The PDK used here is ASAP7 with modified .lib files: the timing, capacitance and power values were changed, while the .lef, .gds and wire RC files are unchanged. All results below are for the modified .lib, and differ from what the original PDK gives.

## src/rtl/fifo_if.sv

```systemverilog
// fifo_if: producer/consumer bundle for the synchronous FIFO.
// Ports: WriteEn/DataIn/ReadEn from producer/consumer; DataOut, active-low
//   Empty_/HalfFull_/Full_ flags and sticky Error back from the FIFO.
// master = the side driving requests, slave = the FIFO itself.
interface fifo_if #(
  parameter int DATA_WIDTH = 32
);
  logic                  WriteEn;
  logic [DATA_WIDTH-1:0] DataIn;
  logic                  ReadEn;
  logic [DATA_WIDTH-1:0] DataOut;
  logic                  Empty_;
  logic                  HalfFull_;
  logic                  Full_;
  logic                  Error;

  modport master (
    output WriteEn, DataIn, ReadEn,
    input  DataOut, Empty_, HalfFull_, Full_, Error
  );

  modport slave (
    input  WriteEn, DataIn, ReadEn,
    output DataOut, Empty_, HalfFull_, Full_, Error
  );
endinterface

```

## src/rtl/fifo.sv

```systemverilog
// fifo: single-clock FIFO with an integrated safety monitor (sticky Error).
// Latency: write visible to a read on the next edge; DataOut registered, valid
//   one cycle after an accepted read; flags follow the registered occupancy.
// Backpressure: writes to a full FIFO are dropped unless a read is accepted in
//   the same cycle; reads from an empty FIFO are dropped.
// Ports:
//   Clock   - rising-edge clock for all logic
//   Reset_  - asynchronous active-low reset, release synchronized by two flops
//   bus     - fifo_if.slave: WriteEn, DataIn, ReadEn in; DataOut, Empty_,
//             HalfFull_, Full_, Error out
// Build option: define FIFO_SM_EN to compile in the safety monitor; without it
//   Error is tied low and the data path/flags are unchanged.
module fifo #(
  parameter int FIFO_DEPTH = 16,
  parameter int DATA_WIDTH = 32
) (
  input  logic   Clock,
  input  logic   Reset_,
  fifo_if.slave  bus
);

  localparam int AW = $clog2(FIFO_DEPTH);

  localparam logic [AW-1:0] PTR_ONE  = AW'(1);
  localparam logic [AW:0]   CNT_ONE  = (AW+1)'(1);
  localparam logic [AW:0]   CNT_FULL = (AW+1)'(FIFO_DEPTH);
  localparam logic [AW:0]   CNT_HALF = (AW+1)'(FIFO_DEPTH / 2);

  // ------------------------------------------------------------------------
  // Reset synchronizer: assertion takes effect immediately (async clear of
  // both flops), release reaches the logic only after two rising edges so
  // that every flop leaves reset on the same clean edge.
  // ------------------------------------------------------------------------
  logic [1:0] rst_sync;
  logic       rst_n;

  always_ff @(posedge Clock or negedge Reset_) begin
    if (!Reset_) begin
      rst_sync <= 2'b00;
    end else begin
      rst_sync <= {rst_sync[0], 1'b1};
    end
  end

  assign rst_n = rst_sync[1];

  // ------------------------------------------------------------------------
  // State
  // ------------------------------------------------------------------------
  logic [DATA_WIDTH-1:0] mem_array [FIFO_DEPTH];
  logic [AW-1:0]         wr_ptr;
  logic [AW-1:0]         rd_ptr;
  logic [AW:0]           count;
  logic [DATA_WIDTH-1:0] data_out;

  logic empty;
  logic full;
  logic rd_accept;
  logic wr_accept;

  assign empty = (count == '0);
  assign full  = (count == CNT_FULL);

  // A read needs data. A write needs a free slot, but at full the slot being
  // freed by a same-cycle read can be reused, so the write still goes in.
  assign rd_accept = bus.ReadEn && !empty;
  assign wr_accept = bus.WriteEn && (!full || rd_accept);

  // Storage has no reset: contents are meaningless once count says so.
  always_ff @(posedge Clock) begin
    if (wr_accept) begin
      mem_array[wr_ptr] <= bus.DataIn;
    end
  end

  always_ff @(posedge Clock or negedge rst_n) begin
    if (!rst_n) begin
      wr_ptr <= '0;
    end else if (wr_accept) begin
      wr_ptr <= wr_ptr + PTR_ONE;
    end
  end

  // The read port samples the old array contents, so a same-cycle write to
  // the slot being read (only possible at full) cannot disturb DataOut.
  always_ff @(posedge Clock or negedge rst_n) begin
    if (!rst_n) begin
      rd_ptr   <= '0;
      data_out <= '0;
    end else if (rd_accept) begin
      rd_ptr   <= rd_ptr + PTR_ONE;
      data_out <= mem_array[rd_ptr];
    end
  end

  always_ff @(posedge Clock or negedge rst_n) begin
    if (!rst_n) begin
      count <= '0;
    end else begin
      case ({wr_accept, rd_accept})
        2'b10:   count <= count + CNT_ONE;
        2'b01:   count <= count - CNT_ONE;
        default: count <= count;
      endcase
    end
  end

  // ------------------------------------------------------------------------
  // Outputs: flags decode straight from the registered count, no extra state.
  // ------------------------------------------------------------------------
  assign bus.DataOut   = data_out;
  assign bus.Empty_    = ~empty;
  assign bus.HalfFull_ = ~(count >= CNT_HALF);
  assign bus.Full_     = ~full;

`ifdef FIFO_SM_EN
  // ------------------------------------------------------------------------
  // Safety monitor. Every term is evaluated on the pre-edge state and inputs;
  // a hit sets Error on that same edge and it stays set until reset.
  // ------------------------------------------------------------------------
  logic [AW-1:0] ptr_diff;
  logic          overflow_try;
  logic          underflow_try;
  logic          ptr_mismatch;
  logic          flag_conflict;
  logic          fault;
  logic          error_q;

  assign ptr_diff = wr_ptr - rd_ptr;

  assign overflow_try  = bus.WriteEn && full && !rd_accept;
  assign underflow_try = bus.ReadEn && empty;

  // At full the modular pointer difference wraps to 0, so the only
  // consistent picture there is equal pointers.
  always_comb begin
    ptr_mismatch = 1'b0;
    if (count > CNT_FULL) begin
      ptr_mismatch = 1'b1;
    end else if (full) begin
      ptr_mismatch = (wr_ptr != rd_ptr);
    end else begin
      ptr_mismatch = (count != {1'b0, ptr_diff});
    end
  end

  // Checked on the driven flag values so a decode fault is caught as well.
  assign flag_conflict = !bus.Empty_ && !bus.Full_;

  assign fault = overflow_try || underflow_try || ptr_mismatch || flag_conflict;

  always_ff @(posedge Clock or negedge rst_n) begin
    if (!rst_n) begin
      error_q <= 1'b0;
    end else if (fault) begin
      error_q <= 1'b1;
    end
  end

  assign bus.Error = error_q;
`else
  assign bus.Error = 1'b0;
`endif

  // ------------------------------------------------------------------------
  // Structural invariants of the counter/pointer pair.
  // ------------------------------------------------------------------------
  count_in_range: assert property (
    @(posedge Clock) disable iff (!rst_n) count <= CNT_FULL
  );

  ptrs_track_count: assert property (
    @(posedge Clock) disable iff (!rst_n)
      count[AW-1:0] == AW'(wr_ptr - rd_ptr)
  );

endmodule

```

## src/flat_wrapper.sv

```systemverilog
// flat-port wrapper written by rule: the top's interface ports become plain ports
module fifo_flat 
#(
  parameter int FIFO_DEPTH = 16,
  parameter int DATA_WIDTH = 32
)
  (Clock, Reset_, bus_WriteEn, bus_DataIn, bus_ReadEn, bus_DataOut, bus_Empty_, bus_HalfFull_, bus_Full_, bus_Error);
  fifo_if #(.DATA_WIDTH(DATA_WIDTH)) bus_i ();
  input  logic Clock;
  input  logic Reset_;
  input wire logic [$bits(bus_i.WriteEn)-1:0] bus_WriteEn;
  input wire logic [$bits(bus_i.DataIn)-1:0] bus_DataIn;
  input wire logic [$bits(bus_i.ReadEn)-1:0] bus_ReadEn;
  output wire logic [$bits(bus_i.DataOut)-1:0] bus_DataOut;
  output wire logic [$bits(bus_i.Empty_)-1:0] bus_Empty_;
  output wire logic [$bits(bus_i.HalfFull_)-1:0] bus_HalfFull_;
  output wire logic [$bits(bus_i.Full_)-1:0] bus_Full_;
  output wire logic [$bits(bus_i.Error)-1:0] bus_Error;
  assign bus_i.WriteEn = bus_WriteEn;
  assign bus_i.DataIn = bus_DataIn;
  assign bus_i.ReadEn = bus_ReadEn;
  assign bus_DataOut = bus_i.DataOut;
  assign bus_Empty_ = bus_i.Empty_;
  assign bus_HalfFull_ = bus_i.HalfFull_;
  assign bus_Full_ = bus_i.Full_;
  assign bus_Error = bus_i.Error;
  fifo #(.FIFO_DEPTH(FIFO_DEPTH), .DATA_WIDTH(DATA_WIDTH)) u_core (.Clock(Clock), .Reset_(Reset_), .bus(bus_i));
endmodule
```

## config.mk

```make
export PLATFORM = asap7
export DESIGN_NAME = fifo_flat
export DESIGN_NICKNAME = d
export VERILOG_FILES = /design/src/rtl/fifo_if.sv /design/src/rtl/fifo.sv /design/src/flat_wrapper.sv
export SDC_FILE = /design/constraint.sdc
export NUM_CORES = 1
export LEC_CHECK = 0
export BC_NLDM_LIB_FILES = /design/modified/asap7sc7p5t_AO_RVT_FF_nldm_211120.lib /design/modified/asap7sc7p5t_INVBUF_RVT_FF_nldm_220122.lib /design/modified/asap7sc7p5t_OA_RVT_FF_nldm_211120.lib /design/modified/asap7sc7p5t_SIMPLE_RVT_FF_nldm_211120.lib /design/modified/asap7sc7p5t_SEQ_RVT_FF_nldm_220123.lib
export BUFFER_PORTS_ARGS = -buffer_cell BUFx2_ASAP7_75t_R
export CAP_MARGIN = 20
export CORE_MARGIN = 3
export CORE_UTILIZATION = 60
export CORNER = BC
export CTS_BUF_LIST = BUFx4_ASAP7_75t_R
export CTS_CLUSTER_DIAMETER = 8
export DETAILED_ROUTE_END_ITERATION = 16
export GPL_TIMING_DRIVEN = 0
export PLACE_DENSITY_LB_ADDON = 0.15
export SYNTH_ARGS = -nofsm -noshare
export SYNTH_HDL_FRONTEND = slang
export SYNTH_SLANG_ARGS = --single-unit
```

## constraint.sdc

```tcl
# times in ps, capacitances in fF
create_clock -name Clock -period 364 [get_ports Clock]
set_input_delay 18.2 -clock Clock [delete_from_list [all_inputs] [get_ports Clock]]
set_output_delay 18.2 -clock Clock [all_outputs]
set_load 2 [all_outputs]
```

## asap7_excerpts/config.mk

```make
# Excerpt of asap7/config.mk
# The design's config.mk overrides what is set with ?=.
export DONT_USE_CELLS          = *x1p*_ASAP7* *xp*_ASAP7*
export DONT_USE_CELLS          += SDF* ICG*
export IO_PLACER_H             ?= M4
export IO_PLACER_V             ?= M5
export MIN_ROUTING_LAYER       ?= M2
export MIN_CLK_ROUTING_LAYER   ?= M4
export MAX_ROUTING_LAYER       ?= M7
```

## asap7_excerpts/tech.lef

```lef
# Excerpt of asap7/lef/asap7_tech_1x_201209.lef
LAYER M1
  TYPE ROUTING ;
  DIRECTION VERTICAL ;
  PITCH 0.036 ;
  WIDTH 0.018 ;
END M1
LAYER M2
  TYPE ROUTING ;
  DIRECTION HORIZONTAL ;
  WIDTH 0.018 ;
  PITCH 0.045 0.036 ;
END M2
LAYER M3
  TYPE ROUTING ;
  DIRECTION VERTICAL ;
  PITCH 0.036 ;
  WIDTH 0.018 ;
END M3
LAYER M4
  TYPE ROUTING ;
  DIRECTION HORIZONTAL ;
  PITCH 0.048 ;
  WIDTH 0.024 ;
END M4
LAYER M5
  TYPE ROUTING ;
  DIRECTION VERTICAL ;
  PITCH 0.048 ;
  WIDTH 0.024 ;
END M5
LAYER M6
  TYPE ROUTING ;
  DIRECTION HORIZONTAL ;
  PITCH 0.064 ;
  WIDTH 0.032 ;
END M6
LAYER M7
  TYPE ROUTING ;
  DIRECTION VERTICAL ;
  PITCH 0.064 ;
  WIDTH 0.032 ;
  TYPE ROUTING ;
  DIRECTION VERTICAL ;
END M7
# Excerpt of asap7/lef/asap7sc7p5t_28_R_1x_220121a.lef
SITE asap7sc7p5t
  CLASS CORE ;
  SIZE 0.054 BY 0.270 ;
END asap7sc7p5t
```

## asap7_excerpts/setRC.tcl

```tcl
# Excerpt of asap7/setRC.tcl
# Resistance in kohm and capacitance in fF, per um of wire. Final timing uses extracted values instead.
set_layer_rc -layer M2 -resistance 4.62311E-02 -capacitance 1.84542E-01
set_layer_rc -layer M3 -resistance 3.63251E-02 -capacitance 1.53955E-01
set_layer_rc -layer M4 -resistance 2.03083E-02 -capacitance 1.89434E-01
set_layer_rc -layer M5 -resistance 1.93005E-02 -capacitance 1.71593E-01
set_layer_rc -layer M6 -resistance 1.18619E-02 -capacitance 1.76146E-01
set_layer_rc -layer M7 -resistance 1.25311E-02 -capacitance 1.47030E-01
set_wire_rc -signal -resistance 3.23151E-02 -capacitance 1.73323E-01
set_wire_rc -clock -resistance 5.13971E-02 -capacitance 1.44549E-01
```

## asap7_excerpts/modified/cells.lib

```liberty
/* modified .lib: these are not the original PDK's values */
/* Excerpt of the modified library that the flow read. It holds, for a selection of cell families,
   the type with the most total area after synthesis (run 1). It also covers part of the worst setup
   path after synthesis (run 1). Delay tables are given for some arcs of that path, cut to the rows
   and columns near its slews and loads. Where several tables fit an arc's edges, the slowest sets
   its delay; tables that set no delay on this path are left out. Further tables are examples, with
   their first few index points only. All files have the units and conditions of the first. Other
   cells, attributes and tables are omitted. */
/* /design/modified/asap7sc7p5t_AO_RVT_FF_nldm_211120.lib (modified) */
library (asap7sc7p5t_AO_RVT_FF_nldm_211120) {
  delay_model : table_lookup;
  capacitive_load_unit (1,ff);
  leakage_power_unit : "1pW";
  time_unit : "1ps";
  voltage_unit : "1V";
  nom_voltage : 0.77;
  lu_table_template (delay_template_7x7_x1) {
    variable_1 : input_net_transition;
    variable_2 : total_output_net_capacitance;
  }
  power_lut_template (power_template_7x7_x1) {
    variable_1 : input_transition_time;
    variable_2 : total_output_net_capacitance;
  }
  cell (AO21x1_ASAP7_75t_R) {
    area : 0.08748;
    leakage_power () {
      value : 88.5763;
    }
    pin (Y) {
      direction : output;
      function : "(A1 * A2) + (B)";
      timing () {
        related_pin : "B";
        timing_sense : positive_unate;
        timing_type : combinational;
        when : "(!A1 * A2)";
        cell_rise (delay_template_7x7_x1) {
          index_1 ("5, 10");
          index_2 ("0.72, 1.44");
          values ( \
            "7.13667, 8.60961", \
            "8.16394, 9.6175" \
          );
        }
      }
      internal_power () {
        related_pin : "B";
        when : "(!A1 * !A2)";
        rise_power (power_template_7x7_x1) {
          index_1 ("5, 10");
          index_2 ("0.72, 1.44");
          values ( \
            "0.0685097, 0.0717327", \
            "0.0652201, 0.0678722" \
          );
        }
      }
    }
    pin (A1) {
      direction : input;
      capacitance : 0.644808;
      rise_capacitance : 0.644808;
      fall_capacitance : 0.636061;
    }
    pin (A2) {
      direction : input;
      capacitance : 0.65954;
      rise_capacitance : 0.65954;
      fall_capacitance : 0.659361;
    }
    pin (B) {
      direction : input;
      capacitance : 0.659842;
      rise_capacitance : 0.651891;
      fall_capacitance : 0.659842;
    }
  }
}
/* /design/modified/asap7sc7p5t_INVBUF_RVT_FF_nldm_220122.lib (modified) */
library (asap7sc7p5t_INVBUF_RVT_FF_nldm_211120) {
  lu_table_template (delay_template_7x7_x1) {
    variable_1 : input_net_transition;
    variable_2 : total_output_net_capacitance;
  }
  cell (BUFx2_ASAP7_75t_R) {
    area : 0.0729;
    leakage_power () {
      value : 184.395;
    }
    pin (Y) {
      direction : output;
      function : "A";
    }
    pin (A) {
      direction : input;
      capacitance : 0.525108;
      rise_capacitance : 0.525108;
      fall_capacitance : 0.524802;
    }
  }
  cell (BUFx6f_ASAP7_75t_R) {
    area : 0.1458;
    pin (Y) {
      direction : output;
      function : "A";
      timing () {
        related_pin : "A";
        timing_sense : positive_unate;
        timing_type : combinational;
        cell_rise (delay_template_7x7_x1) {
          index_1 ("5, 10, 20");
          index_2 ("5.76, 11.52");
          values ( \
            "11.3329, 13.9179", \
            "12.7119, 15.2744", \
            "14.9601, 17.5337" \
          );
        }
      }
    }
    pin (A) {
      direction : input;
      capacitance : 1.21318;
      rise_capacitance : 1.21318;
      fall_capacitance : 1.20995;
    }
  }
  cell (INVx1_ASAP7_75t_R) {
    area : 0.04374;
    leakage_power () {
      value : 60.34;
    }
    pin (Y) {
      direction : output;
      function : "!A";
      timing () {
        related_pin : "A";
        timing_sense : negative_unate;
        timing_type : combinational;
        cell_fall (delay_template_7x7_x1) {
          index_1 ("20, 40, 80");
          index_2 ("2.88, 5.76, 11.52");
          values ( \
            "10.6256, 15.7244, 25.4822", \
            "13.8338, 20.1649, 30.2711", \
            "17.7755, 26.3639, 39.2459" \
          );
        }
      }
    }
    pin (A) {
      direction : input;
      capacitance : 0.622182;
      rise_capacitance : 0.622147;
      fall_capacitance : 0.622182;
    }
  }
}
/* /design/modified/asap7sc7p5t_OA_RVT_FF_nldm_211120.lib (modified) */
library (asap7sc7p5t_OA_RVT_FF_nldm_211120) {
  lu_table_template (delay_template_7x7_x1) {
    variable_1 : input_net_transition;
    variable_2 : total_output_net_capacitance;
  }
  cell (OA211x2_ASAP7_75t_R) {
    area : 0.11664;
    leakage_power () {
      value : 230.727;
    }
    pin (Y) {
      direction : output;
      function : "(A1 * B * C) + (A2 * B * C)";
      timing () {
        related_pin : "A1";
        timing_sense : positive_unate;
        timing_type : combinational;
        cell_rise (delay_template_7x7_x1) {
          index_1 ("5, 10");
          index_2 ("1.44, 2.88");
          values ( \
            "18.0039, 20.6865", \
            "19.3242, 21.9178" \
          );
        }
      }
    }
    pin (A1) {
      direction : input;
      capacitance : 0.551989;
      rise_capacitance : 0.547372;
      fall_capacitance : 0.551989;
    }
    pin (A2) {
      direction : input;
      capacitance : 0.581827;
      rise_capacitance : 0.581468;
      fall_capacitance : 0.581827;
    }
    pin (B) {
      direction : input;
      capacitance : 0.445757;
      rise_capacitance : 0.445757;
      fall_capacitance : 0.438897;
    }
    pin (C) {
      direction : input;
      capacitance : 0.456206;
      rise_capacitance : 0.456206;
      fall_capacitance : 0.447925;
    }
  }
}
/* /design/modified/asap7sc7p5t_SIMPLE_RVT_FF_nldm_211120.lib (modified) */
library (asap7sc7p5t_SIMPLE_RVT_FF_nldm_250407) {
  lu_table_template (delay_template_7x7) {
    variable_1 : input_net_transition;
    variable_2 : total_output_net_capacitance;
  }
  power_lut_template (power_template_7x7) {
    variable_1 : input_transition_time;
    variable_2 : total_output_net_capacitance;
  }
  cell (AND2x2_ASAP7_75t_R) {
    area : 0.08748;
    cell_leakage_power : 115.151;
    leakage_power () {
      value : 115.151;
    }
    pin (Y) {
      direction : output;
      function : "(A * B)";
    }
    pin (A) {
      direction : input;
      capacitance : 0.723875;
      rise_capacitance : 0.723875;
      fall_capacitance : 0.709422;
    }
    pin (B) {
      direction : input;
      capacitance : 0.738574;
      rise_capacitance : 0.737458;
      fall_capacitance : 0.738574;
    }
  }
  cell (AND3x1_ASAP7_75t_R) {
    area : 0.08748;
    pin (Y) {
      direction : output;
      function : "(A * B * C)";
      timing () {
        related_pin : "B";
        timing_sense : positive_unate;
        timing_type : combinational;
        cell_rise (delay_template_7x7) {
          index_1 ("20, 40, 80");
          index_2 ("0.72, 1.44");
          values ( \
            "18.4045, 20.8593", \
            "20.9427, 23.4637", \
            "24.6586, 27.2295" \
          );
        }
      }
    }
    pin (A) {
      direction : input;
      capacitance : 0.836252;
      rise_capacitance : 0.8351;
      fall_capacitance : 0.836252;
    }
    pin (B) {
      direction : input;
      capacitance : 0.783932;
      rise_capacitance : 0.783932;
      fall_capacitance : 0.769633;
    }
    pin (C) {
      direction : input;
      capacitance : 0.826134;
      rise_capacitance : 0.826134;
      fall_capacitance : 0.810852;
    }
  }
  cell (FAx1_ASAP7_75t_R) {
    area : 0.20412;
    cell_leakage_power : 216.691;
    leakage_power () {
      value : 216.691;
    }
    pin (CON) {
      direction : output;
      function : "(!A * !B) + (!A * !CI) + (!B * !CI)";
      timing () {
        related_pin : "B";
        timing_sense : negative_unate;
        timing_type : combinational;
        when : "(!A * CI)";
        cell_rise (delay_template_7x7) {
          index_1 ("5, 10, 20");
          index_2 ("0.72, 1.44");
          values ( \
            "18.8696, 23.7109", \
            "20.5566, 25.4612", \
            "24.2738, 29.1774" \
          );
        }
      }
    }
    pin (SN) {
      direction : output;
      function : "(A * B * !CI) + (A * !B * CI) + (!A * B * CI) + (!A * !B * !CI)";
    }
    pin (A) {
      direction : input;
      capacitance : 2.22718;
      rise_capacitance : 2.22718;
      fall_capacitance : 2.22513;
    }
    pin (B) {
      direction : input;
      capacitance : 2.44376;
      rise_capacitance : 2.44019;
      fall_capacitance : 2.44376;
    }
    pin (CI) {
      direction : input;
      capacitance : 1.79991;
      rise_capacitance : 1.79745;
      fall_capacitance : 1.79991;
    }
  }
  cell (NAND2x1_ASAP7_75t_R) {
    area : 0.08748;
    cell_leakage_power : 86.1669;
    leakage_power () {
      value : 86.1669;
    }
    pin (Y) {
      direction : output;
      function : "(!A) + (!B)";
      timing () {
        related_pin : "A";
        timing_sense : negative_unate;
        timing_type : combinational;
        cell_rise (delay_template_7x7) {
          index_1 ("5, 10, 20");
          index_2 ("0.72, 1.44");
          values ( \
            "6.35905, 8.0009", \
            "7.70306, 9.35472", \
            "10.0813, 12.0465" \
          );
        }
      }
    }
    pin (A) {
      direction : input;
      capacitance : 0.992662;
      rise_capacitance : 0.992662;
      fall_capacitance : 0.961685;
    }
    pin (B) {
      direction : input;
      capacitance : 0.994106;
      rise_capacitance : 0.992625;
      fall_capacitance : 0.994106;
    }
  }
  cell (NOR2x1_ASAP7_75t_R) {
    area : 0.08748;
    cell_leakage_power : 63.3046;
    leakage_power () {
      value : 63.3046;
    }
    pin (Y) {
      direction : output;
      function : "(!A * !B)";
      timing () {
        related_pin : "A";
        timing_sense : negative_unate;
        timing_type : combinational;
        cell_rise (delay_template_7x7) {
          index_1 ("5, 10");
          index_2 ("0.72, 1.44, 2.88");
          values ( \
            "4.59917, 5.87965, 8.38411", \
            "5.42528, 6.74663, 9.26362" \
          );
        }
      }
      internal_power () {
        related_pin : "B";
        rise_power (power_template_7x7) {
          index_1 ("5, 10");
          index_2 ("0.72, 1.44");
          values ( \
            "0.396288, 0.405447", \
            "0.386106, 0.393701" \
          );
        }
      }
    }
    pin (A) {
      direction : input;
      capacitance : 1.15481;
      rise_capacitance : 1.11592;
      fall_capacitance : 1.15481;
    }
    pin (B) {
      direction : input;
      capacitance : 1.17044;
      rise_capacitance : 1.17044;
      fall_capacitance : 1.16836;
    }
  }
  cell (OR4x1_ASAP7_75t_R) {
    area : 0.10206;
    cell_leakage_power : 82.631;
    leakage_power () {
      value : 82.631;
    }
    pin (Y) {
      direction : output;
      function : "(A) + (B) + (C) + (D)";
      timing () {
        related_pin : "A";
        timing_sense : positive_unate;
        timing_type : combinational;
        cell_rise (delay_template_7x7) {
          index_1 ("5, 10, 20");
          index_2 ("0.72, 1.44, 2.88");
          values ( \
            "8.55874, 10.3259, 13.64", \
            "9.78163, 11.5509, 14.8747", \
            "11.4673, 13.2719, 16.624" \
          );
        }
      }
    }
    pin (A) {
      direction : input;
      capacitance : 0.854009;
      rise_capacitance : 0.854009;
      fall_capacitance : 0.851994;
    }
    pin (B) {
      direction : input;
      capacitance : 0.797739;
      rise_capacitance : 0.782787;
      fall_capacitance : 0.797739;
    }
    pin (C) {
      direction : input;
      capacitance : 0.796034;
      rise_capacitance : 0.779566;
      fall_capacitance : 0.796034;
    }
    pin (D) {
      direction : input;
      capacitance : 0.819576;
      rise_capacitance : 0.801671;
      fall_capacitance : 0.819576;
    }
  }
  cell (TIEHIx1_ASAP7_75t_R) {
    area : 0.04374;
    cell_leakage_power : 1.23673;
    leakage_power () {
      value : 1.23673;
    }
    pin (H) {
      direction : output;
      function : "1";
    }
  }
  cell (XNOR2x2_ASAP7_75t_R) {
    area : 0.16038;
    cell_leakage_power : 183.694;
    leakage_power () {
      value : 183.694;
    }
    pin (Y) {
      direction : output;
      function : "(A * B) + (!A * !B)";
      timing () {
        related_pin : "B";
        timing_sense : non_unate;
        timing_type : combinational;
        cell_rise (delay_template_7x7) {
          index_1 ("5, 10");
          index_2 ("1.44, 2.88");
          values ( \
            "13.3851, 14.8853", \
            "14.3537, 15.8493" \
          );
        }
      }
    }
    pin (A) {
      direction : input;
      capacitance : 1.3528;
      rise_capacitance : 1.34479;
      fall_capacitance : 1.3528;
    }
    pin (B) {
      direction : input;
      capacitance : 1.26792;
      rise_capacitance : 1.26792;
      fall_capacitance : 1.14777;
    }
  }
}
/* /design/modified/asap7sc7p5t_SEQ_RVT_FF_nldm_220123.lib (modified) */
library (asap7sc7p5t_SEQ_RVT_FF_nldm_220123) {
  lu_table_template (delay_template_7x7) {
    variable_1 : input_net_transition;
    variable_2 : total_output_net_capacitance;
  }
  power_lut_template (passive_power_template_7x1) {
    variable_1 : input_transition_time;
  }
  cell (DFFASRHQNx1_ASAP7_75t_R) {
    area : 0.37908;
    pin (QN) {
      direction : output;
      function : "IQN";
      timing () {
        related_pin : "CLK";
        timing_sense : non_unate;
        timing_type : rising_edge;
        cell_rise (delay_template_7x7) {
          index_1 ("5, 10");
          index_2 ("1.44, 2.88, 5.76, 11.52");
          values ( \
            "40.4758, 46.3054, 55.9834, 72.4464", \
            "42.001, 47.8334, 57.5094, 74.0094" \
          );
        }
      }
    }
    pin (CLK) {
      direction : input;
      capacitance : 0.52831;
      rise_capacitance : 0.52831;
      fall_capacitance : 0.528106;
    }
    pin (D) {
      direction : input;
      capacitance : 0.6546;
      rise_capacitance : 0.6546;
      fall_capacitance : 0.651537;
    }
    pin (RESETN) {
      direction : input;
      capacitance : 0.843054;
      rise_capacitance : 0.843054;
      fall_capacitance : 0.840318;
    }
    pin (SETN) {
      direction : input;
      capacitance : 1.22268;
      rise_capacitance : 1.22022;
      fall_capacitance : 1.22268;
    }
    ff (IQN,IQNN) {
      clear : "!SETN";
      clocked_on : "CLK";
      next_state : "!D";
      preset : "!RESETN";
    }
  }
  cell (DFFHQNx1_ASAP7_75t_R) {
    area : 0.2916;
    leakage_power () {
      value : 212.484;
    }
    pin (QN) {
      direction : output;
      function : "IQN";
    }
    pin (CLK) {
      direction : input;
      capacitance : 0.54811;
      rise_capacitance : 0.543321;
      fall_capacitance : 0.54811;
      internal_power () {
        when : "(!D * !QN)";
        fall_power (passive_power_template_7x1) {
          index_1 ("5, 10");
          values ( \
            "0.379568, 0.376504" \
          );
        }
      }
    }
    pin (D) {
      direction : input;
      capacitance : 0.652417;
      rise_capacitance : 0.652417;
      fall_capacitance : 0.650219;
    }
    ff (IQN,IQNN) {
      clocked_on : "CLK";
      next_state : "!D";
    }
  }
}
```

Results with the modified .lib:
---- The excerpt's cells in the synthesized netlist (run 1) ----
instances and area
  cell type                      count  total area (µm²)
  DFFHQNx1                       512    149.299
  AO21x1                         553    48.376
  NOR2x1                         507    44.352
  OA211x2                        193    22.512
  DFFASRHQNx1                    47     17.817
  NAND2x1                        198    17.321
  BUFx2                          155    11.300
  INVx1                          232    10.148
  AND2x2                         88     7.698
  BUFx6f                         46     6.707
  OR4x1                          32     3.266
  AND3x1                         27     2.362
  XNOR2x2                        8      1.283
  FAx1                           2      0.408
  TIEHIx1                        1      0.044
  types not in the excerpt (22)  212    25.019
  all cells                      2813   367.912

---- Slew, load and delay along the worst setup path after synthesis (run 1) ----
No wires, ideal clock.
start of the path
  kind .................................... register to register
  launch clock arrival .................... 0.0 ps
arcs
  cell type    pins       edges         slew at the input (ps)  fanout  load capacitance (fF)  arc delay (ps)  arrival at the output (ps)
  DFFASRHQNx1  CLK to QN  rise to rise  0.0                     5       4.29                   49.5            49.5
  AND4x1       D to Y     rise to rise  35.5                    1       1.21                   24.7            74.3
  BUFx6f       A to Y     rise to rise  12.9                    9       9.09                   14.8            89.1
  AOI21x1      A2 to Y    rise to fall  11.1                    6       4.86                   10.8            99.9
  AND2x2       B to Y     fall to fall  19.1                    3       4.35                   21.3            121.2
  FAx1         CI to CON  fall to rise  13.4                    2       1.45                   25.0            146.2
  INVx1        A to Y     rise to fall  41.1                    2       3.12                   14.5            160.7
  FAx1         B to CON   fall to rise  18.0                    2       1.41                   28.2            188.9
  AND3x1       B to Y     rise to rise  40.8                    1       0.65                   20.8            209.7
  AO21x1       B to Y     rise to rise  8.8                     1       1.27                   9.0             218.7
  XNOR2x2      B to Y     rise to rise  7.5                     1       0.65                   13.1            231.8
end of the path
  data arrival time ....................... 231.8 ps
  required time ........................... 349.5 ps
  path slack .............................. 117.7 ps

Results with the modified .lib:
==> qor.csv, run 1 <==
metric;value;unit
status;complete, no violations;
Routed Antenna Nets;0;
Critical path buffers and inverters;2;
placed insts;3110;
Hold Path Class;in -> reg;
Post-Layout Cell Count;3470;
starting density of the core;0.612;
final setup vio count;0;
hold path start;bus_DataIn[28];
GRT Overall Usage;0.113;
design area;411;um^2
pre-CTS setup slack;102;ps
commonest non-fill, non-tap cells in the layout;AO21x1, DFFHQNx1, NOR2x1;
Die W;30.8;um
number of fill cells in the layout;3039;
mapped cell area;368;um^2
CP max stage cell;DFFASRHQNx1;
DRT iter0 DRCs;740;
register area share after synthesis;0.454;
Rows;90;
CP cell instances;AND4x1 -> BUFx6f -> AOI21x1 -> AND2x2 -> FAx1 -> INVx1 -> FAx1 -> AND3x1 -> AO21x1 -> XNOR2x2;
clock tree root buffer cell;BUFx4;
Worst-Skew Late Latency;70;ps
num ports;72;
Primary FF master, synth;DFFHQNx1;
worst slew pin tran;137;ps
drt total wl;9.10;mm
crit start category;register;
RR Endpoint;u_core.count[3]$_DFFE_PN0P_;
Pleak;376;nW
ranking of synthesized cells by area;DFFHQNx1, AO21x1, NOR2x1, OA211x2, DFFASRHQNx1;
Placer Congestion;0.628;
Sink Count;559;
Slew HR;0.570;
Max H-tree Level;3;
vias;26797;
nets;3247;
drt pass-1 iters;4;
ratio of cells with drive above 1 in the final layout;0.306;
Syn Inst Count;2813;
ys async rst share;0.0841;
WS Path Type;reg -> reg;
most common cell after layout, fill and taps aside;AO21x1;
Yosys Warn Count;1;
CTS tree;built;
worst hold slack;5.68;ps
synth unique cells;37;
first-pass GRT wire length;13.5;mm
RSZ-0062 raised after global routing;no;
Wirelength per Cell;2.62;um
vias in the first global route;24156;
Setup TNS Final;0;ps
Worst Path Max Fanout;9;
grt ovf;0;
Critical R2R Launch;u_core.count[3]$_DFFE_PN0P_;
clk slew on worst S/H paths;11;ps
Top cell by count, worst path;FAx1;
WP data required;421;ps
min cycle time layout;266;ps
Power, Total;9.81;mW
Avg Vias per Cell;7.72;
Yosys top cell by area;DFFHQNx1;
CP top delay family;simple AND/OR/NAND/NOR gates;
die area;946;um^2
fin util;0.684;
largest net degree at the start of global routing;24;
Area Overhead vs Synth;11.7;%
count of final hold-check violations;0;
Synth top area share;0.406;
core area;601;um^2
PortBufs;69;
hold depth;6;
clock buffer depth;3;
reg2reg path depth;10;
max-cap viol count;0;
Final WS setup;98.1;ps
CP Capture Type;register;
n_diodes;0;
Worst Hold End;u_core.mem_array[15][28]$_DFFE_PP_;
Pwr Density;23900;mW/mm^2
Avg Inst Size Synth;0.131;um^2
CTS Buf Count;104;
Slew Viols, Final;0;
DP HPWL;6.77;mm
final worst-path cycle share;0.731;
worst vdd ir;6950;uV
fmax;3760;MHz
CP arrival;323;ps
Placement Cell Area;381;um^2
Remaining DRCs;0;
FF-to-FF setup slack;98;ps
Die H;30.8;um
CP max stage delay;55;ps
Worst Clk Skew;4.79;ps
flops & latches, synth;559;
-- where the power goes --
group	internal, mW	total (mW)	switching [mW]
Clock	0.660	1.56	0.898
Combinational	2.01	4.92	2.91
Sequential	2.40	3.33	0.934
Total	5.06	9.81	4.74
-- worst min-delay path, cell delays in order --
cell and delay, ps:
BUFx2 9, BUFx2 10, BUFx2 10, BUFx2 10, BUFx2 16, AO21x1 12
-- repair_timing --
action | in CTS | in global routing
gates resized for setup | 0 | 0
hold buffers | 173 | 0
hold endpoints to repair | 526 | 0
setup buffers | 0 | 0
-- area by class of cell --
cell class              count  area (um^2)  share of cell area
multi-input cells        1771          167               0.407
flip-flops and latches    559          167               0.407
plain buffers             249         23.2              0.0564
repair buffers            243         18.0              0.0437
clock buffers             156         15.9              0.0388
inverters                 232         10.1              0.0247
well taps                 180         5.25              0.0128
tie cells                  49         2.14             0.00522
clock inverters            31         1.74             0.00422
-- synth_stat cells (3+ instances only) --
cell type    number
BUFx4f            9
AND5x1            3
AOI21x1           3
OAI21x1          10
NOR2x1          507
AOI22x1          32
AND2x2           88
AND3x1           27
DFFHQNx1        512
BUFx3            35
DFFASRHQNx1      47
OR3x1            25
OA21x2           12
OA211x2         193
AO21x2           28
AO221x1          32
BUFx2           155
OR4x1            32
NAND2x1         198
BUFx12f           4
XNOR2x2           8
INVx1           232
AND4x1            9
BUFx6f           46
AO21x1          553
-- how the worst max path moves through the flow --
stage                                start                     endpoint  slack (ps)  cells after the start
4_1_cts        u_core.count[3]$_DFFE_PN0P_  u_core.count[3]$_DFFE_PN0P_         101                     10
5_1_grt        u_core.count[3]$_DFFE_PN0P_  u_core.count[3]$_DFFE_PN0P_          92                     10
6_report       u_core.count[3]$_DFFE_PN0P_  u_core.count[3]$_DFFE_PN0P_          98                     10
3_3_place_gp   u_core.count[3]$_DFFE_PN0P_  u_core.count[3]$_DFFE_PN0P_         106                     10
3_5_place_dp   u_core.count[3]$_DFFE_PN0P_  u_core.count[3]$_DFFE_PN0P_         102                     10
2_1_floorplan  u_core.count[3]$_DFFE_PN0P_  u_core.count[3]$_DFFE_PN0P_         118                     10
-- flip-flops by register name, summed over array words and instances (netlist names) --
register / cells
u_core.count: 5
u_core.rd_ptr: 4
u_core.bus.DataOut: 32
u_core.wr_ptr: 4
u_core.rst_sync: 2
u_core.mem_array: 512
-- per-layer routing --
| layer | wire, um | GRT usage | part of all wire | up-vias |
|---|---|---|---|---|
| M7 | 0 | 0 | 0 | - |
| M6 | 5 | 0 | 0.00055 | 0 |
| M5 | 261 | 0.0225 | 0.029 | 6 |
| M4 | 1300 | 0.0290 | 0.14 | 246 |
| M3 | 4340 | 0.230 | 0.48 | 1976 |
| M2 | 3200 | 0.265 | 0.35 | 14491 |
| M1 | - | - | - | 10078 |
-- cell families after synthesis --
family / synth area share
other: 0.000238
AND/OR/NAND/NOR: 0.216
XOR/XNOR: 0.00392
AO/OA/AOI/OAI: 0.234
buffers and inverters: 0.0906
adder cells (fa/ha/maj): 0.00111
flip-flops: 0.454
Power figures use the tool's default switching activity.
==> inputs of run 2 (changes only) <==
Settings changed: ABC_AREA set to 1.
Clock period 364 ps to 260 ps, I/O delays scaled along.
Results with the modified .lib:
==> qor.csv, run 2 <==
metric;value;unit;change
placed insts;4118;;was 3110
status;complete, no violations;;unchanged
Rows;104;;was 90
RSZ-0062 raised after global routing;no;;unchanged
core area;801;um^2;was 601 um^2
Hold Path Class;in -> reg;;unchanged
Routed Antenna Nets;0;;unchanged
Largest Register;u_core.mem_array;;unchanged
DRT iter0 DRCs;440;;was 740
Yosys top cell by area;DFFHQNx1;;unchanged
die area;0.00119;mm^2;was 946 um^2
worst slew pin tran;121;ps;was 137 ps
count leader, synth;AOI21x1;;was AO21x1
CTS tree;built;;unchanged
Yosys Warn Count;1;;unchanged
Worst Path Max Fanout;8;;was 9
Pwr Density;32700;mW/mm^2;was 23900 mW/mm^2
nets;4242;;was 3247
Avg Vias per Cell;7.67;;was 7.72
most common cell after layout, fill and taps aside;AOI21x1;;was AO21x1
max FFs per register;512;;unchanged
CP arrival;304;ps;was 323 ps
first-pass GRT wire length;19.2;mm;was 13.5 mm
mapped cell area;489;um^2;was 368 um^2
drt pass-1 iters;5;;was 4
starting density of the core;0.611;;was 0.612
Worst-Skew Late Latency;72;ps;was 70 ps
Critical path buffers and inverters;4;;was 2
Setup TNS Final;0;ps;unchanged
worst hold slack;5.36;ps;was 5.68 ps
Sink Count;559;;unchanged
max-cap viol count;0;;unchanged
Remaining DRCs;0;;unchanged
Post-Layout Cell Count;4538;;was 3470
CP top delay family;buffers and inverters;;was simple AND/OR/NAND/NOR gates
CP max stage cell;DFFASRHQNx1;;unchanged
PortBufs;38;;was 69
register area share after synthesis;0.342;;was 0.454
min cycle time layout;249;ps;was 266 ps
n_diodes;0;;unchanged
Pleak;379;nW;was 376 nW
Syn Inst Count;3771;;was 2813
vias in the first global route;30921;;was 24156
CP Capture Type;register;;unchanged
GRT Overall Usage;0.132;;was 0.113
Die W;34.5;um;was 30.8 um
ranking of synthesized cells by area;DFFHQNx1, NOR3x1, AOI21x1, NOR2x1, INVx1;;was DFFHQNx1, AO21x1, NOR2x1, OA211x2, DFFASRHQNx1
Slew Viols, Final;0;;unchanged
fmax;4020;MHz;was 3760 MHz
vias;34814;;was 26797
commonest non-fill, non-tap cells in the layout;AOI21x1, BUFx2, INVx1;;was AO21x1, DFFHQNx1, NOR2x1
flops & latches, synth;559;;unchanged
WP data required;316;ps;was 421 ps
crit start category;register;;unchanged
Primary FF master, synth;DFFHQNx1;;unchanged
clk slew on worst S/H paths;12;ps;was 11 ps
Avg Inst Size Synth;0.130;um^2;was 0.131 um^2
CP cell instances;NAND2x1 -> NOR2x1 -> AOI21x1 -> BUFx2 -> INVx1 -> NOR2x1 -> FAx1 -> INVx1 -> FAx1 -> XOR2x2 -> NOR2x1 -> AOI21x1 -> AOI21x1 -> INVx1 -> NAND2x1;;was AND4x1 -> BUFx6f -> AOI21x1 -> AND2x2 -> FAx1 -> INVx1 -> FAx1 -> AND3x1 -> AO21x1 -> XNOR2x2
largest net degree at the start of global routing;25;;was 24
Slew HR;0.623;;was 0.570
num ports;72;;unchanged
clock buffer depth;3;;unchanged
DP HPWL;9.85;mm;was 6.77 mm
CP max stage delay;49;ps;was 55 ps
Synth top area share;0.305;;was 0.406
synth unique cells;28;;was 37
clock tree root buffer cell;BUFx4;;unchanged
WS Path Type;reg -> reg;;unchanged
count of final hold-check violations;0;;unchanged
drt total wl;13.4;mm;was 9.10 mm
final setup vio count;0;;unchanged
Area Overhead vs Synth;9.80;%;was 11.7%
Max H-tree Level;3;;unchanged
Placer Congestion;0.623;;was 0.628
post-CTS sizing;0;;unchanged
most frequent cells after synthesis;AOI21x1, INVx1, NOR2x1, NOR3x1, DFFHQNx1;;was AO21x1, DFFHQNx1, NOR2x1, INVx1, NAND2x1
ys async rst share;0.0841;;unchanged
CTS Buf Count;106;;was 104
fin util;0.670;;was 0.684
Die H;34.5;um;was 30.8 um
worst vdd ir;10600;uV;was 6950 uV
ratio of cells with drive above 1 in the final layout;0.209;;was 0.306
Wirelength per Cell;2.95;um;was 2.62 um
Worst Clk Skew;6.61;ps;was 4.79 ps
final worst-path cycle share;0.957;;was 0.731
grt ovf;0;;unchanged
-- run 2: cell types whose count changed in the layout (fill, tap and decap cells not counted), moves of 34 or more --
cell      previous run  this run
AND2x2              88         0
AO21x1             553       256
AOI21x1              3       679
AOI221x1             0        64
BUFx2              397       567
BUFx3               35        73
BUFx6f              46         2
INVx1              240       561
NAND2x1            198       129
NAND3x1              1        35
NOR3x1               0       513
OA211x2            193         0
-- run 2: cells by family (layout without fill, tap and decap cells) --
kind of cell	count (synthesis)	count (layout)	share of synthesized area
adders and majority gates	2	2	0.000835
xor gates and xnor gates	9	9	0.00295
and+or+nand+nor	1224	1224	0.302
AOI/OAI and AO/OA	1035	1035	0.242
other	2	49	0.000179
buffers and inverters	940	1399	0.110
DFF	559	559	0.342
-- run 2: final timing paths --
check	slack, ps	from	endpoint	depth (start not counted)
min reg2reg	30	u_core.rst_sync[0]$_DFF_PN0_	u_core.rst_sync[1]$_DFF_PN0_	1
min	5	bus_DataIn[30]	u_core.mem_array[13][30]$_DFFE_PP_	7
max reg2reg	11	u_core.count[1]$_DFFE_PN0P_	u_core.count[3]$_DFFE_PN0P_	15
min in group asynchronous	12	Reset_	u_core.rst_sync[0]$_DFF_PN0_	9
max in group asynchronous	136	u_core.rst_sync[1]$_DFF_PN0_	u_core.bus.DataOut[24]$_DFFE_PN0P_	2
max	11	u_core.count[1]$_DFFE_PN0P_	u_core.count[3]$_DFFE_PN0P_	15
-- run 2: final cells by class --
class | instances | area [um^2]
multi-input cells | 2270 | 268
fillers | 4323 | 264
flip-flops and latches | 559 | 167
plain buffers | 379 | 29.4
inverters | 561 | 24.6
repair buffers | 278 | 20.5
clock buffers | 162 | 16.5
well taps | 261 | 7.61
tie cells | 49 | 2.14
clock inverters | 19 | 1.17
-- run 2: tightest hold or removal path, delay by kind of cell --
family | cells | cell delay (ps)
buf+inv | 5 | 61
simple gates | 2 | 12
-- run 2: through the flow --
stage / cell area [um^2] / total power, mW / setup WS (ps)
finish: 537 / 17.5 / 11.3
CTS: 537 / 17.4 / 7.28
detailed placement: 502 / 15.0 / 9.23
global placement: 501 / 15.0 / 8.86
floorplan: 491 / 13.1 / 24.2
global route: 537 / 18.2 / 2.54
-- run 2: where the power goes --
group	internal, mW	switching, mW	leakage [nW]
Clock	0.952	1.30	27.4
Combinational	2.57	8.59	236
Sequential	3.32	0.806	115
-- run 2: timing repair --
action                                 CTS  global route
setup buffers                            0             2
endpoints found under the hold margin  536             0
hold buffers                           237             0
setup endpoints to repair                0             1
-- run 2: per-layer routing --
layer  wire length, um  up-vias  global-route usage
M7                   0        -                   0
M6                  18        0                   0
M5                 386       11              0.0264
M4                2090      324              0.0504
M3                6550     2482               0.275
M2                4360    19030               0.287
M1                   -    12967                   -
==> inputs of run 3 (changes only) <==
Settings changed: CORE_ASPECT_RATIO set to 1.2, CORE_UTILIZATION 60 to 65.
Results with the modified .lib:
==> qor.csv, run 3 (synthesis gave the netlist of run 2 again) <==
metric;value;unit;change
status;complete, no violations;;unchanged
nets;4245;;was 4242
drt pass-1 iters;4;;was 5
RR Endpoint;u_core.count[3]$_DFFE_PN0P_;;unchanged
final setup vio count;0;;unchanged
Worst Clk Skew;6.44;ps;was 6.61 ps
internal power;6.82;mW;was 6.84 mW
CTS tree;built;;unchanged
vias in the first global route;31208;;was 30921
reg2reg path depth;15;;unchanged
launch point of the critical path;u_core.count[2]$_DFFE_PN0P_;;was u_core.count[1]$_DFFE_PN0P_
Die W;31.0;um;was 34.5 um
RSZ-0062 raised after global routing;no;;unchanged
CP arrival;310;ps;was 304 ps
fmax;3960;MHz;was 4020 MHz
PortBufs;38;;unchanged
die area;0.00112;mm^2;was 0.00119 mm^2
clock tree root buffer cell;BUFx4;;unchanged
DP HPWL;9.75;mm;was 9.85 mm
max FFs per register;512;;unchanged
Avg Vias per Cell;7.73;;was 7.67
worst hold slack;5.64;ps;was 5.36 ps
Rows;110;;was 104
Max H-tree Level;3;;unchanged
Placement Cell Area;501;um^2;was 502 um^2
most common cell after layout, fill and taps aside;AOI21x1;;unchanged
Worst-Skew Late Latency;73;ps;was 72 ps
Post-Layout Cell Count;4512;;was 4538
Die H;36.0;um;was 34.5 um
first-pass GRT wire length;18.9;mm;was 19.2 mm
Wirelength per Cell;2.91;um;was 2.95 um
CTS Buf Count;104;;was 106
Worst Path Max Fanout;8;;unchanged
Sink Count;559;;unchanged
core area;743;um^2;was 801 um^2
worst slew pin tran;70.0;ps;was 121 ps
Slew HR;0.781;;was 0.623
Hold Path Class;in -> reg;;unchanged
CP Capture Type;register;;unchanged
count of final hold-check violations;0;;unchanged
Power, Total;17.5;mW;about the same
WS Path Type;reg -> reg;;unchanged
Slew Viols, Final;0;;unchanged
CP endpoint;u_core.count[3]$_DFFE_PN0P_;;unchanged
Seq pwr share;0.235;;about the same
WP data required;317;ps;was 316 ps
Routed Antenna Nets;0;;unchanged
Final WS setup;7.52;ps;was 11.3 ps
worst vdd ir;11100;uV;was 10600 uV
ratio of cells with drive above 1 in the final layout;0.209;;about the same
commonest non-fill, non-tap cells in the layout;AOI21x1, INVx1, BUFx2;;was AOI21x1, BUFx2, INVx1
GRT Overall Usage;0.137;;was 0.132
final worst-path cycle share;0.971;;was 0.957
FF-to-FF setup slack;8;ps;was 11 ps
placed insts;4078;;was 4118
CP max stage delay;50;ps;was 49 ps
Sw Share;0.610;;about the same
hold path start;bus_DataIn[0];;was bus_DataIn[30]
CP cell instances;NAND2x2 -> NOR2x1 -> AOI21x1 -> BUFx2 -> INVx1 -> NOR2x1 -> FAx1 -> INVx1 -> FAx1 -> XOR2x2 -> NOR2x1 -> AOI21x1 -> AOI21x1 -> INVx1 -> NAND2x1;;was NAND2x1 -> NOR2x1 -> AOI21x1 -> BUFx2 -> INVx1 -> NOR2x1 -> FAx1 -> INVx1 -> FAx1 -> XOR2x2 -> NOR2x1 -> AOI21x1 -> AOI21x1 -> INVx1 -> NAND2x1
vias;34891;;was 34814
Placer Congestion;0.643;;was 0.623
min cycle time layout;252;ps;was 249 ps
starting density of the core;0.658;;was 0.611
Setup TNS Final;0;ps;unchanged
Largest Register;u_core.mem_array;;unchanged
largest net degree at the start of global routing;22;;was 25
clock network power share;0.128;;about the same
Area Overhead vs Synth;9.72;%;was 9.80%
n_diodes;0;;unchanged
num ports;72;;unchanged
DRT iter0 DRCs;506;;was 440
design area;536;um^2;was 537 um^2
max-cap viol count;0;;unchanged
clk slew on worst S/H paths;12;ps;about the same
crit start category;register;;unchanged
Pwr Density;32700;mW/mm^2;about the same
Remaining DRCs;0;;unchanged
CP max stage cell;DFFASRHQNx1;;unchanged
pre-CTS setup slack;6.83;ps;was 9.23 ps
drt total wl;13.1;mm;was 13.4 mm
clock buffer depth;3;;unchanged
Comb pwr share;0.637;;about the same
grt ovf;0;;unchanged
Pleak;380;nW;was 379 nW
sw power;10.7;mW;about the same
fin util;0.722;;was 0.670
Critical R2R Launch;u_core.count[2]$_DFFE_PN0P_;;was u_core.count[1]$_DFFE_PN0P_
-- run 3: cell count changes in the layout (fill, tap and decap cells not counted) --
| cell | previous run | this run |
|---|---|---|
| INVx3 | 3 | 0 |
| INVx2 | 15 | 21 |
| INVx4 | 1 | 0 |
| INVx1 | 561 | 573 |
| BUFx4 | 164 | 160 |
| BUFx3 | 73 | 75 |
| BUFx2 | 567 | 569 |
| BUFx16f | 1 | 2 |
-- run 3: metal layers --
layer	up-vias	global-route usage	wire [um]
M5	7	0.0361	492
M4	380	0.0371	1800
M6	0	0	6
M1	12986	-	-
M7	-	0	0
M2	19125	0.285	4060
M3	2393	0.303	6770
-- run 3: worst max-delay path, delay by kind of cell, from the launching register on --
| family | cells | cell delay [ps] |
|---|---|---|
| buf+inv | 4 | 55 |
| compound gates | 3 | 16 |
| fa+ha+maj | 2 | 51 |
| flops | 1 | 50 |
| simple gates | 5 | 43 |
| xor+xnor | 1 | 18 |
-- run 3: final cells by class --
| class | instances | area (um^2) |
|---|---|---|
| tie cells | 49 | 2.14 |
| clock buffers | 158 | 16.1 |
| well taps | 220 | 6.42 |
| clock inverters | 33 | 1.74 |
| plain buffers | 379 | 29.4 |
| repair buffers | 283 | 21.2 |
| inverters | 561 | 24.6 |
| flip-flops and latches | 559 | 167 |
| multi-input cells | 2270 | 268 |
| fillers | 3867 | 206 |
-- run 3: power groups by stage --
stage | combinational (mW) | clock, mW | sequential [mW]
floorplan | 9.07 | 0 | 4.06
global placement | 10.7 | 0 | 4.14
detailed placement | 10.8 | 0 | 4.16
CTS | 11.0 | 2.22 | 4.11
global route | 11.5 | 2.34 | 4.19
finish | 11.2 | 2.24 | 4.11
-- run 3: worst min-delay path by stage --
stage	to	slack, ps	cells after the start
CTS	u_core.mem_array[14][0]$_DFFE_PP_	1	7
finish	u_core.mem_array[14][0]$_DFFE_PP_	6	7
global placement	u_core.rst_sync[1]$_DFF_PN0_	5	1
global route	u_core.mem_array[7][1]$_DFFE_PP_	0.8	7
floorplan	u_core.rst_sync[0]$_DFF_PN0_	-4	0
detailed placement	u_core.rst_sync[0]$_DFF_PN0_	5	1
-- run 3: what timing repair did --
item / 4_1_cts / 5_1_grt
setup endpoints to repair: 0 / 1
hold endpoints to repair: 530 / 0
hold buffers: 239 / 0
setup buffers: 0 / 4
gates resized for setup: 0 / 0
